**src/rtl/alu_issue_stage.sv**
```systemverilog
// Purpose : ID-stage decode for the MIPS ALU, the ID/EX pipeline register, and BEQ/BNE resolution from the ALU zero flag.
// Latency : 1 cycle from ID acceptance to ALU operands; branch_taken is combinational in EX.
// Backpr. : stall holds ID/EX and drops id_ready; a taken branch flushes ID/EX and drops the concurrent ID instruction.
//
// Ports:
//   clk, reset                 rising-edge clock, synchronous active-high reset
//   id_valid/id_ready          ID handshake; id_ready = ~stall
//   id_instr, id_pc4           instruction word and its PC+4
//   id_rs_val, id_rt_val       register-file operands
//   stall                      hazard-unit hold request
//   alu_entr1/2, alu_ctrl      registered ALU operands and 4-bit control code
//   alu_zero                   ALU zero flag from EX
//   ex_*                       registered EX-stage control and data
//   branch_taken/target        fetch redirect request and registered target
//   issue_count                number of legal instructions loaded into ID/EX (wraps)
module alu_issue_stage #(
    parameter int CNT_W = 32
) (
    input  logic             clk,
    input  logic             reset,
    input  logic             id_valid,
    output logic             id_ready,
    input  logic [31:0]      id_instr,
    input  logic [31:0]      id_pc4,
    input  logic [31:0]      id_rs_val,
    input  logic [31:0]      id_rt_val,
    input  logic             stall,
    output logic [31:0]      alu_entr1,
    output logic [31:0]      alu_entr2,
    output logic [3:0]       alu_ctrl,
    input  logic             alu_zero,
    output logic             ex_valid,
    output logic [4:0]       ex_rd,
    output logic             ex_reg_write,
    output logic             ex_mem_read,
    output logic             ex_mem_write,
    output logic [31:0]      ex_store_data,
    output logic             ex_illegal,
    output logic             branch_taken,
    output logic [31:0]      branch_target,
    output logic [CNT_W-1:0] issue_count
);

    localparam logic [3:0] ALU_ADD = 4'b0000;
    localparam logic [3:0] ALU_SUB = 4'b0001;
    localparam logic [3:0] ALU_AND = 4'b0010;
    localparam logic [3:0] ALU_NOR = 4'b0011;
    localparam logic [3:0] ALU_OR  = 4'b0100;
    localparam logic [3:0] ALU_SLT = 4'b0101;
    localparam logic [3:0] ALU_BEQ = 4'b0110;
    localparam logic [3:0] ALU_BNE = 4'b0111;

    // All ID/EX state in one record so a bubble is simply '0.
    typedef struct packed {
        logic        valid;
        logic        illegal;
        logic        reg_write;
        logic        mem_read;
        logic        mem_write;
        logic [3:0]  ctrl;
        logic [4:0]  rd;
        logic [31:0] entr1;
        logic [31:0] entr2;
        logic [31:0] store_data;
        logic [31:0] target;
    } idex_t;

    idex_t            ex_q;
    idex_t            dec;
    logic             dec_legal;
    logic             use_imm;
    logic             swap_ops;
    logic [31:0]      imm_val;
    logic [CNT_W-1:0] cnt_q;

    logic [5:0]  op;
    logic [5:0]  funct;
    logic [31:0] imm_sext;
    logic [31:0] imm_zext;

    // shamt is never consulted by the supported instruction set.
    logic unused_shamt;
    assign unused_shamt = ^id_instr[10:6];

    assign op       = id_instr[31:26];
    assign funct    = id_instr[5:0];
    assign imm_sext = {{16{id_instr[15]}}, id_instr[15:0]};
    assign imm_zext = {16'h0000, id_instr[15:0]};

    always_comb begin
        dec       = '0;
        dec_legal = 1'b1;
        use_imm   = 1'b1;
        swap_ops  = 1'b0;
        imm_val   = imm_sext;
        dec.rd    = id_instr[20:16];
        case (op)
            6'b000000: begin
                use_imm       = 1'b0;
                dec.rd        = id_instr[15:11];
                dec.reg_write = 1'b1;
                case (funct)
                    6'b100000: dec.ctrl = ALU_ADD;
                    6'b100010: dec.ctrl = ALU_SUB;
                    6'b100100: dec.ctrl = ALU_AND;
                    6'b100101: dec.ctrl = ALU_OR;
                    6'b100111: dec.ctrl = ALU_NOR;
                    6'b101010: begin
                        dec.ctrl = ALU_SLT;
                        swap_ops = 1'b1;
                    end
                    default:   dec_legal = 1'b0;
                endcase
            end
            6'b001000: begin dec.ctrl = ALU_ADD; dec.reg_write = 1'b1; end
            6'b001010: begin dec.ctrl = ALU_SLT; dec.reg_write = 1'b1; swap_ops = 1'b1; end
            6'b001100: begin dec.ctrl = ALU_AND; dec.reg_write = 1'b1; imm_val = imm_zext; end
            6'b001101: begin dec.ctrl = ALU_OR;  dec.reg_write = 1'b1; imm_val = imm_zext; end
            6'b100011: begin dec.ctrl = ALU_ADD; dec.reg_write = 1'b1; dec.mem_read = 1'b1; end
            6'b101011: begin
                dec.ctrl       = ALU_ADD;
                dec.mem_write  = 1'b1;
                dec.store_data = id_rt_val;
            end
            6'b000100: begin dec.ctrl = ALU_BEQ; use_imm = 1'b0; end
            6'b000101: begin dec.ctrl = ALU_BNE; use_imm = 1'b0; end
            default:   dec_legal = 1'b0;
        endcase

        // The ALU evaluates entr1 > entr2, so set-less-than feeds rs on the right.
        if (swap_ops) begin
            dec.entr1 = use_imm ? imm_val : id_rt_val;
            dec.entr2 = id_rs_val;
        end else begin
            dec.entr1 = id_rs_val;
            dec.entr2 = use_imm ? imm_val : id_rt_val;
        end

        if (dec.ctrl == ALU_BEQ || dec.ctrl == ALU_BNE) begin
            dec.target = id_pc4 + {imm_sext[29:0], 2'b00};
        end
        dec.valid = dec_legal;
    end

    // The ALU reports zero=1 for BNE when operands differ, so both branches
    // resolve on the same flag. reset is included so a branch sitting in EX
    // cannot redirect fetch in the reset cycle itself.
    assign branch_taken = ex_q.valid & ~stall & ~reset & alu_zero &
                          ((ex_q.ctrl == ALU_BEQ) | (ex_q.ctrl == ALU_BNE));

    assign id_ready = ~stall;

    always_ff @(posedge clk) begin
        if (reset) begin
            ex_q  <= '0;
            cnt_q <= '0;
        end else if (branch_taken) begin
            ex_q <= '0;
        end else if (stall) begin
            ex_q <= ex_q;
        end else if (id_valid && dec_legal) begin
            ex_q  <= dec;
            cnt_q <= cnt_q + CNT_W'(1);
        end else if (id_valid) begin
            ex_q         <= '0;
            ex_q.illegal <= 1'b1;
        end else begin
            ex_q <= '0;
        end
    end

    assign alu_entr1     = ex_q.entr1;
    assign alu_entr2     = ex_q.entr2;
    assign alu_ctrl      = ex_q.ctrl;
    assign ex_valid      = ex_q.valid;
    assign ex_rd         = ex_q.rd;
    assign ex_reg_write  = ex_q.reg_write;
    assign ex_mem_read   = ex_q.mem_read;
    assign ex_mem_write  = ex_q.mem_write;
    assign ex_store_data = ex_q.store_data;
    assign ex_illegal    = ex_q.illegal;
    assign branch_target = ex_q.target;
    assign issue_count   = cnt_q;

endmodule
```
**config.mk**
```make
export PLATFORM = asap7
export DESIGN_NAME = alu_issue_stage
export DESIGN_NICKNAME = d
export VERILOG_FILES = /design/src/rtl/alu_issue_stage.sv
export SDC_FILE = /design/constraint.sdc
export NUM_CORES = 1
export LEC_CHECK = 0
export BUFFER_PORTS_ARGS = -buffer_cell BUFx2_ASAP7_75t_R
export CORE_AREA = 1.2 1.2 16.7 20
export CORNER = TC
export CTS_CLUSTER_DIAMETER = 20
export DETAILED_ROUTE_END_ITERATION = 12
export DIE_AREA = 0 0 17.9 21.2
export GPL_ROUTABILITY_DRIVEN = 1
export MAX_ROUTING_LAYER = M5
export PLACE_DENSITY = 0.82
export RECOVER_POWER = 25
export SKIP_LAST_GASP = 1
export SYNTH_ARGS = -nofsm -noshare
export SYNTH_HDL_FRONTEND = slang
export SYNTH_SLANG_ARGS = --single-unit
```
**constraint.sdc**
```tcl
# times in ps, capacitances in fF
create_clock -name clk -period 510 [get_ports clk]
set_input_delay 51 -clock clk [delete_from_list [all_inputs] [get_ports clk]]
set_output_delay 51 -clock clk [all_outputs]
set_load 3 [all_outputs]
```
# ---- After elaboration in Yosys (flattened, before gate mapping)
# Index checks and enable logic that the tools add are counted.
# W data, S select, Z words.
dict set report word_totals {
  input_bits 133
  register_bits 174
  output_inout_bits 176
}
dict set report classes {
  bitwise 8
  eq_ne 18
  add_sub_neg 2
  n_reduce_logical 10
  mux 17
}
# cell n
set ops {}
lappend ops {{$mux W142} 1}
lappend ops {{$mux W141} 1}
lappend ops {{$mux W32} 4}
lappend ops {{$mux W64} 1}
lappend ops {{$eq A6 B6 Y1 const B} 8}
lappend ops {{$add A32 B1 Y32 const B} 1}
lappend ops {{$add A32 B32 Y32} 1}
lappend ops {{$eq A6 B4 Y1 const B} 4}
lappend ops {{$pmux W4 S6} 1}
lappend ops {{$eq A4 B3 Y1 const B} 4}
lappend ops {{$pmux W3 S5} 1}
lappend ops {{$eq A6 B3 Y1 const B} 2}
lappend ops {{$reduce_or A6 Y1} 2}
lappend ops {{$reduce_or A8 Y1} 1}
lappend ops {{$logic_not A6 Y1} 1}
lappend ops {{$mux W1} 5}
lappend ops {{$mux W5} 1}
lappend ops {{$and A1 B1 Y1} 4}
lappend ops {{$pmux W1 S2} 2}
lappend ops {{$reduce_or A2 Y1} 2}
lappend ops {{$not A1 Y1} 3}
lappend ops {{$reduce_and A3 Y1} 1}
lappend ops {{$reduce_or A3 Y1} 1}
lappend ops {{$logic_and A1 B1 Y1} 1}
lappend ops {{other kinds (2)} 2}

# ---- Longest topological paths before layout
# Gate-level depths: netlist of the first run.
dict set report depth {
  word_depth 7
  ltp_mapped 10
  depth_no_buf 9
}

# ---- Least setup slack after synthesis of the first run
# Ideal clock, no wire load.
dict set report synth_path {
  path_kind {register -> register}
  from {register cnt_q[1], in the netlist issue_count[1]}
  to {register cnt_q[24], in the netlist issue_count[24]}
  arrival_ps 347.9
  setup_slack_ps 141.9
  synth_period_minus_slack_ps 368.1
  path_buffers 2
  stages_incl_launch_ff 9
  path_cell_list {DFFHQNx1 > OR4x1 > OR4x1 > OR5x1 > OR5x1 > BUFx6f > BUFx12f > OAI21x1 > AND3x2}
}
dict set report synth_via {
  elab_chain_len 1
}
# element line_no
set synth_lines {}
lappend synth_lines {{start: declaration} 74} ;# logic [CNT_W-1:0] cnt_q;
lappend synth_lines {{start signal: assignment} 163} ;# cnt_q <= cnt_q + CNT_W'(1);
lappend synth_lines {{$add A32 B1 Y32} 163}
# Every way passes these cells.
# A chain may end at the register's enable or synchronous reset.

# ---- Worst setup path in the final report of the first run
dict set report layout_path {
  from {register cnt_q[1], in the netlist issue_count[1]}
  to {register cnt_q[16], in the netlist issue_count[16]}
}
# The elaborated chain is that of the path after synthesis.

==> flow_metrics.env, run 1 <==
export IMPL_status="finished, final reports clean"
export IMPL_skew_ps=5.42
export IMPL_reg2reg_to="issue_count[16]$_SDFFE_PP0P_"
export IMPL_grt_use_total=0.157
export IMPL_cp_slowest_cell="OR5x1"
export IMPL_rrSetupSlack_ps=91
export IMPL_clk_pin_slew_ps=17
export IMPL_reg2reg_from="issue_count[1]$_SDFFE_PP0P_"
export IMPL_drtIter0Drc=403
export IMPL_row_count=69
export IMPL_place_gp_congestion=0.633
export IMPL_io_buffers=302
export IMPL_critPathMaxFanout=18
export IMPL_cap_violations=0
export IMPL_h_tree_depth=4
export IMPL_required_ps=582
export IMPL_tns_ps=0
export IMPL_cp_slowest_stage_delay_ps=108
export IMPL_hold_path_startpoint="id_rt_val[4]"
export IMPL_wire_per_inst_um=2.27
export IMPL_root_buffer="BUFx4"
export IMPL_min_path_type="input port to register"
export IMPL_p_leak_nw=187
export IMPL_switching_power_w=0.000242
export IMPL_rsz0062_at_grt="no"
export IMPL_clk_path_buf_depth=2
export IMPL_hold_path_depth=3
export IMPL_hpwl_um=2950
export IMPL_fin_nets=1709
export IMPL_power_density_nw_per_um2=5110
export IMPL_syn_nets=1440
export IMPL_worstSetupPathType="register to register"
export IMPL_sw_frac_of_total=0.256
export IMPL_finalSetupViolCount=0
export IMPL_antenna_cells=0
export IMPL_finalCriticalPeriod_ps=419
export IMPL_slew_headroom=0.292
export IMPL_drc=0
export IMPL_min_to="ex_store_data[4]$_SDFFE_PP0N_"
export IMPL_ant_nets=0
export IMPL_grt_max_degree=130
export IMPL_avgSynthCellArea_sq_um=0.120
export IMPL_post_cts_resize_count=0
export IMPL_fp_dieArea_sq_um=379
export IMPL_finalNonFillerCells=1725
export IMPL_num_io_pins=309
export IMPL_start_util=0.543
export IMPL_clock_latency_ps=85
export IMPL_slew_violations=0
export IMPL_die_h_um=21.2
export IMPL_cts_tree="built"
export IMPL_yosysWarnings=1
export IMPL_p_clk_frac=0.405
export IMPL_total_power_w=0.000943
export IMPL_async_flop_share=0
export IMPL_crit_buf_inv=0
export IMPL_pwr_share_seq=0.430
export IMPL_synth_distinct_cells=40
export IMPL_holdWs_ps=4.71
export IMPL_tightest_slew_ps=227
export IMPL_p_int_w=0.000701
export IMPL_crit_family="simple AND/OR/NAND/NOR gates"
export IMPL_drt_wl_total_um=3910
export IMPL_critPathLaunchType="register"
export IMPL_crit_arrival_ps=490
export IMPL_critPathCaptureType="register"
export IMPL_cts_buffers=17
export IMPL_syn_area_sq_um=156
export IMPL_globalRouteOverflowTotal=0
export IMPL_via_per_inst=7.35
export IMPL_dr_pass1_iters=4
export IMPL_post_cts_setup_buffers=0
export IMPL_drive_above_1_share=0.551
export IMPL_period_share=0.821
export IMPL_r2r_cells=6
export IMPL_pwr_share_comb=0.165
export IMPL_coreArea_sq_um=288
export IMPL_holdBufCountCts=3
export IMPL_crit_chain="OR4x1 > OR4x1 > OR5x1 > OR5x1 > XNOR2x2 > AND2x2"
export IMPL_synth_seq_area_share=0.323
export IMPL_num_vias=12700
export IMPL_syn2layout_area_growth_pct=18.1
export IMPL_grt_first_pass_wirelength_um=5910
export IMPL_syn_inst=1306
export IMPL_grt_pass1_vias=11500
export IMPL_ir_drop_v=0.00309
export IMPL_die_width_um=17.9
export IMPL_placed_cells_incl_taps=1670
export IMPL_ys_flop_type="DFFHQNx1"
export IMPL_hold_viol_final=0
export IMPL_ys_ff_latch=173
export IMPL_clock_fmax_mhz=2390
export IMPL_clock_sinks=173
[kinds of logic (layout without fill, tap and decap cells)]
group / Yosys count / count (layout) / synth area share
XOR/XNOR: 62 / 62 / 0.0637
AO/OA/AOI/OAI: 364 / 364 / 0.265
other: 1 / 1 / 0.000280
flip-flops: 173 / 173 / 0.323
AND/OR/NAND/NOR: 409 / 409 / 0.240
adder cells (fa/ha/maj): 9 / 9 / 0.00802
buffers and inverters: 288 / 569 / 0.101
[how the worst max path moves through the flow]
| stage | from | to | cells past startpoint | slack, ps |
|---|---|---|---|---|
| after floorplan | issue_count[1]$_SDFFE_PP0P_ | issue_count[24]$_SDFFE_PP0P_ | 8 | 142 |
| after global placement | id_instr[0] | issue_count[16]$_SDFFE_PP0P_ | 9 | 81 |
| after detailed placement | id_instr[0] | issue_count[16]$_SDFFE_PP0P_ | 9 | 77 |
| after CTS | issue_count[1]$_SDFFE_PP0P_ | issue_count[16]$_SDFFE_PP0P_ | 6 | 94 |
| after global routing | issue_count[1]$_SDFFE_PP0P_ | issue_count[16]$_SDFFE_PP0P_ | 6 | 81 |
| final | issue_count[1]$_SDFFE_PP0P_ | issue_count[16]$_SDFFE_PP0P_ | 6 | 91 |
[metal layers]
metal  routed length, um  track usage
M3                  1920        0.247
M2                  1370        0.256
M6                     0            -
M4                   427       0.0398
M7                     0            -
M5                   198       0.0430
[final cells by class]
cell class                 instances  area [sq um]
sequential                       173          50.4
tap                              138          4.02
inverter                         199          8.70
multi-input combinational        844          90.0
fill                            1492           103
tie                                1        0.0437
clock buffer                      24          5.18
clock inverter                     7          1.11
timing repair buffer             339          25.1
[sequential cells by signal (all words and copies together) (netlist names)]
signal and cells:
alu_entr1 32, ex_illegal 1, ex_mem_read 1, issue_count 32, ex_reg_write 1, ex_valid 1
ex_rd 5, alu_ctrl 3, ex_store_data 32, branch_target 32, ex_mem_write 1, alu_entr2 32
[Yosys cell counts (2+ instances only)]
cell type  instances  area [sq um]
NAND2x1           25          2.19
AND5x1             6         0.700
AO221x1            8          1.17
OA22x2             2         0.292
XOR2x2            36          5.77
AOI21x1            6         0.700
BUFx12f            2         0.525
AO31x2             4         0.933
OR4x2              3         0.350
AO211x2            2         0.467
BUFx3              4         0.350
NOR2x1            13          1.14
AOI211x1           8          1.40
BUFx2             81          5.90
OAI21x1           21          2.45
AND4x1            25          2.55
OR4x1             17          1.74
OR5x1             12          1.40
AO21x1            66          5.77
INVx1            199          8.70
NAND3x1            3         0.481
AND3x1            23          2.01
NOR3x1             2         0.321
AO32x1            32          3.73
OA21x2            89          9.08
DFFHQNx1         173          50.4
XNOR2x2           25          4.01
OR3x1             26          2.27
AND2x2           179          15.7
AO22x1            45          5.90
OA211x2           80          9.33
BUFx6f             2         0.292
OR2x2             72          6.30
AND3x2             2         0.204
MAJx2              8          1.05
[power groups by stage]
stage          logic (W)  clock network (W)  registers [W]
2_1_floorplan   0.000116                  0       0.000420
3_3_place_gp    0.000150                  0       0.000420
3_5_place_dp    0.000151                  0       0.000420
4_1_cts         0.000152           0.000384       0.000406
5_1_grt         0.000162           0.000396       0.000405
6_report        0.000156           0.000382       0.000406
[worst reg2reg max path, stage delays in order (launching register included)]
cell and delay (ps):
DFFHQNx1 67, OR4x1 53, OR4x1 44, OR5x1 63
OR5x1 109, XNOR2x2 48, AND2x2 20
[stage by stage]
stage	util	cell area, sq um	setup slack, ps
6_report	0.642	185	91.4
5_1_grt	0.642	185	81.5
4_1_cts	0.636	183	93.7
3_5_place_dp	0.614	177	77.3
3_3_place_gp	0.614	177	81.1
2_1_floorplan	-	156	142
[cells in the final DEF, fill, tap and decap left out, drive strengths merged, types with 3 or more instances in the layout]
| cell | Yosys | final |
|---|---|---|
| AO31 | 4 | 4 |
| AOI211 | 8 | 8 |
| AOI21 | 6 | 6 |
| AND2 | 179 | 179 |
| MAJ | 8 | 8 |
| XOR2 | 36 | 36 |
| DFFHQN | 173 | 173 |
| OR5 | 13 | 13 |
| OA211 | 80 | 80 |
| NAND2 | 25 | 25 |
| OA21 | 89 | 89 |
| OR4 | 20 | 20 |
| AO21 | 66 | 66 |
| AND4 | 25 | 25 |
| OR3 | 26 | 26 |
| AND3 | 25 | 25 |
| AO22 | 45 | 45 |
| BUF | 89 | 363 |
| NAND3 | 3 | 3 |
| AO221 | 8 | 8 |
| OR2 | 72 | 72 |
| OAI21 | 21 | 21 |
| AO32 | 32 | 32 |
| AND5 | 6 | 6 |
| XNOR2 | 26 | 26 |
| NOR2 | 13 | 13 |
| INV | 199 | 204 |
No activity file was read; power rests on OpenSTA's default activity.
==> inputs of run 2 (changes only) <==
==> constraint.sdc (replaced) <==
# times in ps, capacitances in fF
create_clock -name clk -period 390 [get_ports clk]
set_input_delay 39 -clock clk [delete_from_list [all_inputs] [get_ports clk]]
set_output_delay 39 -clock clk [all_outputs]
set_load 3 [all_outputs]
==> run 2 against run 1 <==
Clock power rose by 25%. Register-to-register slack lost 82 ps. Non-clock buffer count grew 26. Total power is 29% higher. Final cell count rose by 1.6%. Combinational power is 33% higher. Count of clock-buffer cells in the layout fell by 1.
==> flow_metrics.env, run 2 (synthesis results as in run 1) <==
export IMPL_clock_latency_ps=86
export IMPL_m3_usage=0.257
export IMPL_antenna_cells=0
export IMPL_multi_input_area_sq_um=90.0
export IMPL_p_leak_nw=191
export IMPL_start_util=0.543
export IMPL_die_width_um=17.9
export IMPL_clock_sinks=173
export IMPL_clk_pin_slew_ps=19
export IMPL_io_buffers=302
export IMPL_use_m2=0.260
export IMPL_cts_tree="built"
export IMPL_nFillCells=1522
export IMPL_finalSetupViolCount=0
export IMPL_h_tree_depth=4
export IMPL_path_depth=7
export IMPL_row_count=69
export IMPL_slew_headroom=0.209
export IMPL_hpwl_um=3000
export IMPL_clk_path_buf_depth=2
export IMPL_num_io_pins=309
export IMPL_worstSetupPathType="register to register"
export IMPL_syn2layout_area_growth_pct=19.2
export IMPL_drt_wl_total_um=3990
export IMPL_required_ps=462
export IMPL_slew_violations=0
export IMPL_grt_use_total=0.160
export IMPL_finalCriticalPeriod_ps=381
export IMPL_drtIter0Drc=348
export IMPL_layout_commonest_cell="BUFx2"
export IMPL_cap_violations=0
export IMPL_coreArea_sq_um=288
export IMPL_tightest_slew_ps=253
export IMPL_ant_nets=0
export IMPL_hold_viol_final=0
export IMPL_crit_family="simple AND/OR/NAND/NOR gates"
export IMPL_grt_pass1_vias=11800
export IMPL_skew_ps=5.60
export IMPL_clock_fmax_mhz=2630
export IMPL_fin_nets=1735
export IMPL_via_per_inst=7.32
export IMPL_ir_drop_v=0.00474
export IMPL_period_share=0.977
export IMPL_die_h_um=21.2
export IMPL_cts_buffers=17
export IMPL_rsz0062_at_grt="no"
export IMPL_crit_chain="OR4x1 > OR4x1 > OR5x1 > OR5x1 > BUFx3 > XNOR2x2 > AND2x2"
export IMPL_dr_pass1_iters=6
export IMPL_holdWs_ps=6.85
export IMPL_hold_path_depth=3
export IMPL_status="finished, final reports clean"
export IMPL_grtUsagem4=0.0382
export IMPL_critPathLaunchType="register"
export IMPL_crit_buf_inv=1
export IMPL_grt_first_pass_wirelength_um=6070
export IMPL_wire_per_inst_um=2.28
export IMPL_grt_max_degree=130
export IMPL_crit_arrival_ps=453
export IMPL_cp_slowest_stage_delay_ps=63
export IMPL_placed_cells_incl_taps=1683
export IMPL_critPathCaptureType="register"
export IMPL_busiest_layer="M2"
export IMPL_num_vias=12800
export IMPL_fp_dieArea_sq_um=379
export IMPL_cp_slowest_cell="OR5x1"
export IMPL_drive_above_1_share=0.558
export IMPL_root_buffer="BUFx4"
export IMPL_finalNonFillerCells=1752
export IMPL_min_path_type="input port to register"
export IMPL_globalRouteOverflowTotal=0
export IMPL_drc=0
export IMPL_r2r_cells=7
export IMPL_power_density_nw_per_um2=6510
export IMPL_final_cell_mix="BUFx2, INVx1, AND2x2, DFFHQNx1, OA21x2"
export IMPL_critPathMaxFanout=18
export IMPL_place_gp_congestion=0.628
export IMPL_tns_ps=0
export IMPL_final_seq_area_sq_um=50.4
run 2: path summary, 6_finish.rpt:
check	from	endpoint	slack, ps
min	id_rs_val[25]	alu_entr1[25]$_SDFFE_PP0N_	7
min reg2reg	issue_count[25]$_SDFFE_PP0P_	issue_count[25]$_SDFFE_PP0P_	56
max	issue_count[3]$_SDFFE_PP0P_	issue_count[16]$_SDFFE_PP0P_	9
max reg2reg	issue_count[3]$_SDFFE_PP0P_	issue_count[16]$_SDFFE_PP0P_	9
run 2: report_power, final:
group	switching (W)	internal, W
Clock	0.000213	0.000263
Sequential	0.000000764	0.000529
Combinational	0.000105	0.000102
Total	0.000319	0.000894
run 2: what timing repair did:
action                    4_1_cts  5_1_grt
hold endpoints to repair       36        2
hold buffers                   36        1
setup buffers                   0        0
gates resized for setup         0        0
run 2: worst register-to-register path, delay by kind of cell (launching register included):
| family | cells | stage delay (ps) |
|---|---|---|
| xor gates and xnor gates | 1 | 40 |
| DFF | 1 | 60 |
| and+or+nand+nor | 5 | 232 |
| buffers and inverters | 1 | 36 |
run 2: cell type report:
| cell class | count | share of cell area |
|---|---|---|
| repair buffers | 365 | 0.148 |
| clock buffers | 23 | 0.0253 |
| well taps | 138 | 0.0216 |
| multi-input cells | 844 | 0.483 |
| clock inverters | 9 | 0.00462 |
| inverters | 199 | 0.0467 |
| flip-flops and latches | 173 | 0.271 |
| tie cells | 1 | 0.000235 |
run 2: layer usage:
layer | vias to the layer above | wire length (um)
M1 | 5022 | -
M2 | 6759 | 1390
M3 | 857 | 1970
M4 | 190 | 429
M5 | 0 | 203
M6 | 0 | 0
M7 | - | 0
run 2: through the flow:
step                power, W  instance area, sq um  worst slack, ps  utilization
floorplan           0.000701                   156             21.9            -
global placement    0.000746                   178             16.6        0.619
detailed placement  0.000748                   178             12.5        0.619
CTS                  0.00122                   186             12.4        0.647
global route         0.00124                   186             2.21        0.648
finish               0.00121                   186             9.11        0.648
==> inputs of run 3 (changes only) <==
--- a/config.mk
+++ b/config.mk
@@ -5,15 +5,15 @@
 export SDC_FILE = /design/constraint.sdc
 export NUM_CORES = 1
 export LEC_CHECK = 0
-export BUFFER_PORTS_ARGS = -buffer_cell BUFx2_ASAP7_75t_R
 export CORE_AREA = 1.2 1.2 16.7 20
 export CORNER = TC
-export CTS_CLUSTER_DIAMETER = 20
+export CTS_CLUSTER_DIAMETER = 30
 export DETAILED_ROUTE_END_ITERATION = 12
 export DIE_AREA = 0 0 17.9 21.2
+export DONT_BUFFER_PORTS = 1
 export GPL_ROUTABILITY_DRIVEN = 1
 export MAX_ROUTING_LAYER = M5
-export PLACE_DENSITY = 0.82
+export PLACE_DENSITY = 0.72
 export RECOVER_POWER = 25
 export SKIP_LAST_GASP = 1
 export SYNTH_ARGS = -nofsm -noshare
==> run 3 against run 2 <==
Hold slack lost 4.1 ps. Via count down 6.4%. First-iteration DRC count shrank 27%. Design area is 7.9% lower. Combinational power decreased by 16%. Critical path depth shrank 1. Clock power shrank 1%. Sequential power about the same. Wire length shrank 0.33%. Sequential share of layout area grew 2.3 points.
==> flow_metrics.env, run 3 (synthesis results as in run 1) <==
export IMPL_status="finished, final reports clean"
export IMPL_coreArea_sq_um=288
export IMPL_slew_headroom=0.0917
export IMPL_grt_first_pass_wirelength_um=5870
export IMPL_die_width_um=17.9
export IMPL_hold_path_startpoint="reset"
export IMPL_cp_slowest_cell="AND2x2"
export IMPL_critPathLaunchType="register"
export IMPL_placed_cell_area_sq_um=156
export IMPL_cp_slowest_stage_delay_ps=68
export IMPL_cts_tree="built"
export IMPL_min_path_type="input port to register"
export IMPL_grt_pass1_vias=10700
export IMPL_wire_per_inst_um=2.57
export IMPL_post_cts_setup_buffers=0
export IMPL_drc=0
export IMPL_via_per_inst=7.77
export IMPL_antenna_cells=0
export IMPL_cts_buffers=17
export IMPL_r2r_cells=6
export IMPL_power_density_nw_per_um2=6840
export IMPL_fin_area_sq_um=172
export IMPL_min_to="issue_count[6]$_SDFFE_PP0P_"
export IMPL_clock_sinks=173
export IMPL_finalSetupViolCount=0
export IMPL_required_ps=467
export IMPL_setup_ws_ps=4.92
export IMPL_hold_viol_final=0
export IMPL_ant_nets=0
export IMPL_final_seq_area_sq_um=50.4
export IMPL_num_io_pins=309
export IMPL_layout_commonest_cell="INVx1"
export IMPL_drive_above_1_share=0.494
export IMPL_grt_use_total=0.158
export IMPL_reg2reg_to="ex_store_data[4]$_SDFFE_PP0N_"
export IMPL_slew_violations=0
export IMPL_period_share=0.987
export IMPL_place_ws_ps=16.6
export IMPL_clk_pin_slew_ps=18
export IMPL_syn2layout_area_growth_pct=9.84
export IMPL_critPathMaxFanout=121
export IMPL_worstSetupPathType="register to register"
export IMPL_p_leak_nw=169
export IMPL_ir_drop_v=0.00396
export IMPL_crit_arrival_ps=462
export IMPL_hold_path_depth=3
export IMPL_row_count=69
export IMPL_nFillCells=1531
export IMPL_place_gp_congestion=0.618
export IMPL_skew_ps=5.40
export IMPL_finalCriticalPeriod_ps=385
export IMPL_hpwl_um=2830
export IMPL_grt_max_degree=122
export IMPL_start_util=0.543
export IMPL_fin_nets=1531
export IMPL_tightest_slew_ps=291
export IMPL_globalRouteOverflowTotal=0
export IMPL_crit_chain="INVx1 > AND5x1 > BUFx3 > NOR2x1 > BUFx10 > AND2x2"
export IMPL_dr_pass1_iters=4
export IMPL_io_buffers=0
export IMPL_drtIter0Drc=255
export IMPL_root_buffer="BUFx4"
export IMPL_cap_violations=0
export IMPL_rrSetupSlack_ps=5
export IMPL_reg2reg_from="alu_ctrl[1]$_SDFFE_PP0N_"
export IMPL_die_h_um=21.2
export IMPL_fp_dieArea_sq_um=379
export IMPL_clk_path_buf_depth=2
export IMPL_clock_fmax_mhz=2600
export IMPL_drt_wl_total_um=3980
export IMPL_num_vias=12000
export IMPL_final_cell_mix="INVx1, AND2x2, DFFHQNx1, BUFx2, OA21x2"
export IMPL_clock_latency_ps=86
export IMPL_h_tree_depth=4
export IMPL_multi_input_area_sq_um=90.1
export IMPL_critPathCaptureType="register"
-- run 3: how the worst max path moves through the flow --
stage | start | endpoint | slack, ps | cells past startpoint
floorplan | issue_count[1]$_SDFFE_PP0P_ | issue_count[24]$_SDFFE_PP0P_ | 22 | 8
global route | ex_valid$_SDFFE_PP0N_ | ex_store_data[8]$_SDFFE_PP0N_ | -3 | 6
global placement | issue_count[3]$_SDFFE_PP0P_ | issue_count[25]$_SDFFE_PP0P_ | 19 | 7
detailed placement | issue_count[3]$_SDFFE_PP0P_ | issue_count[25]$_SDFFE_PP0P_ | 17 | 7
CTS | issue_count[3]$_SDFFE_PP0P_ | issue_count[25]$_SDFFE_PP0P_ | 18 | 7
finish | alu_ctrl[1]$_SDFFE_PP0N_ | ex_store_data[4]$_SDFFE_PP0N_ | 5 | 6
-- run 3: per-layer routing --
layer  up-vias  global-route usage  routed length, um
M1        4613                   -                  -
M2        6318               0.244               1310
M3         894               0.253               1920
M4         188              0.0545                538
M5           0              0.0402                209
M6           0                   -                  0
M7           -                   -                  0
-- run 3: repair_timing --
action	4_1_cts	5_1_grt
hold buffers	130	3
hold endpoints to repair	121	2
resized for setup	0	1
setup endpoints to repair	0	23
-- run 3: critical path: cells and delay by family (launching register included) --
family                 cells  cell delay (ps)
and+or+nand+nor            3              142
buffers and inverters      3               96
DFF                        1               49
-- run 3: area by class of cell --
cell class	instances	share of cell area
multi-input cells	844	0.525
tie cells	1	0.000255
clock buffers	23	0.0271
repair buffers	161	0.0738
flip-flops and latches	173	0.294
clock inverters	8	0.00603
inverters	199	0.0507
well taps	138	0.0234
-- run 3: per-stage QoR --
step	total power [W]	hold slack [ps]	cells	TNS [ps]	utilization
6_report	0.00117	2.79	1547	0	0.597
5_1_grt	0.00120	0.413	1547	-49.8	0.597
4_1_cts	0.00118	0.119	1544	0	0.596
3_5_place_dp	0.000701	35.9	1383	0	0.543
3_3_place_gp	0.000700	36.0	1383	0	0.543
2_1_floorplan	0.000701	34.7	1306	0	-
-- run 3: where the power goes --
part | switching [W] | internal, W
clock | 0.000212 | 0.000259
combinational | 0.0000821 | 0.0000907
sequential | 0.000000756 | 0.000529
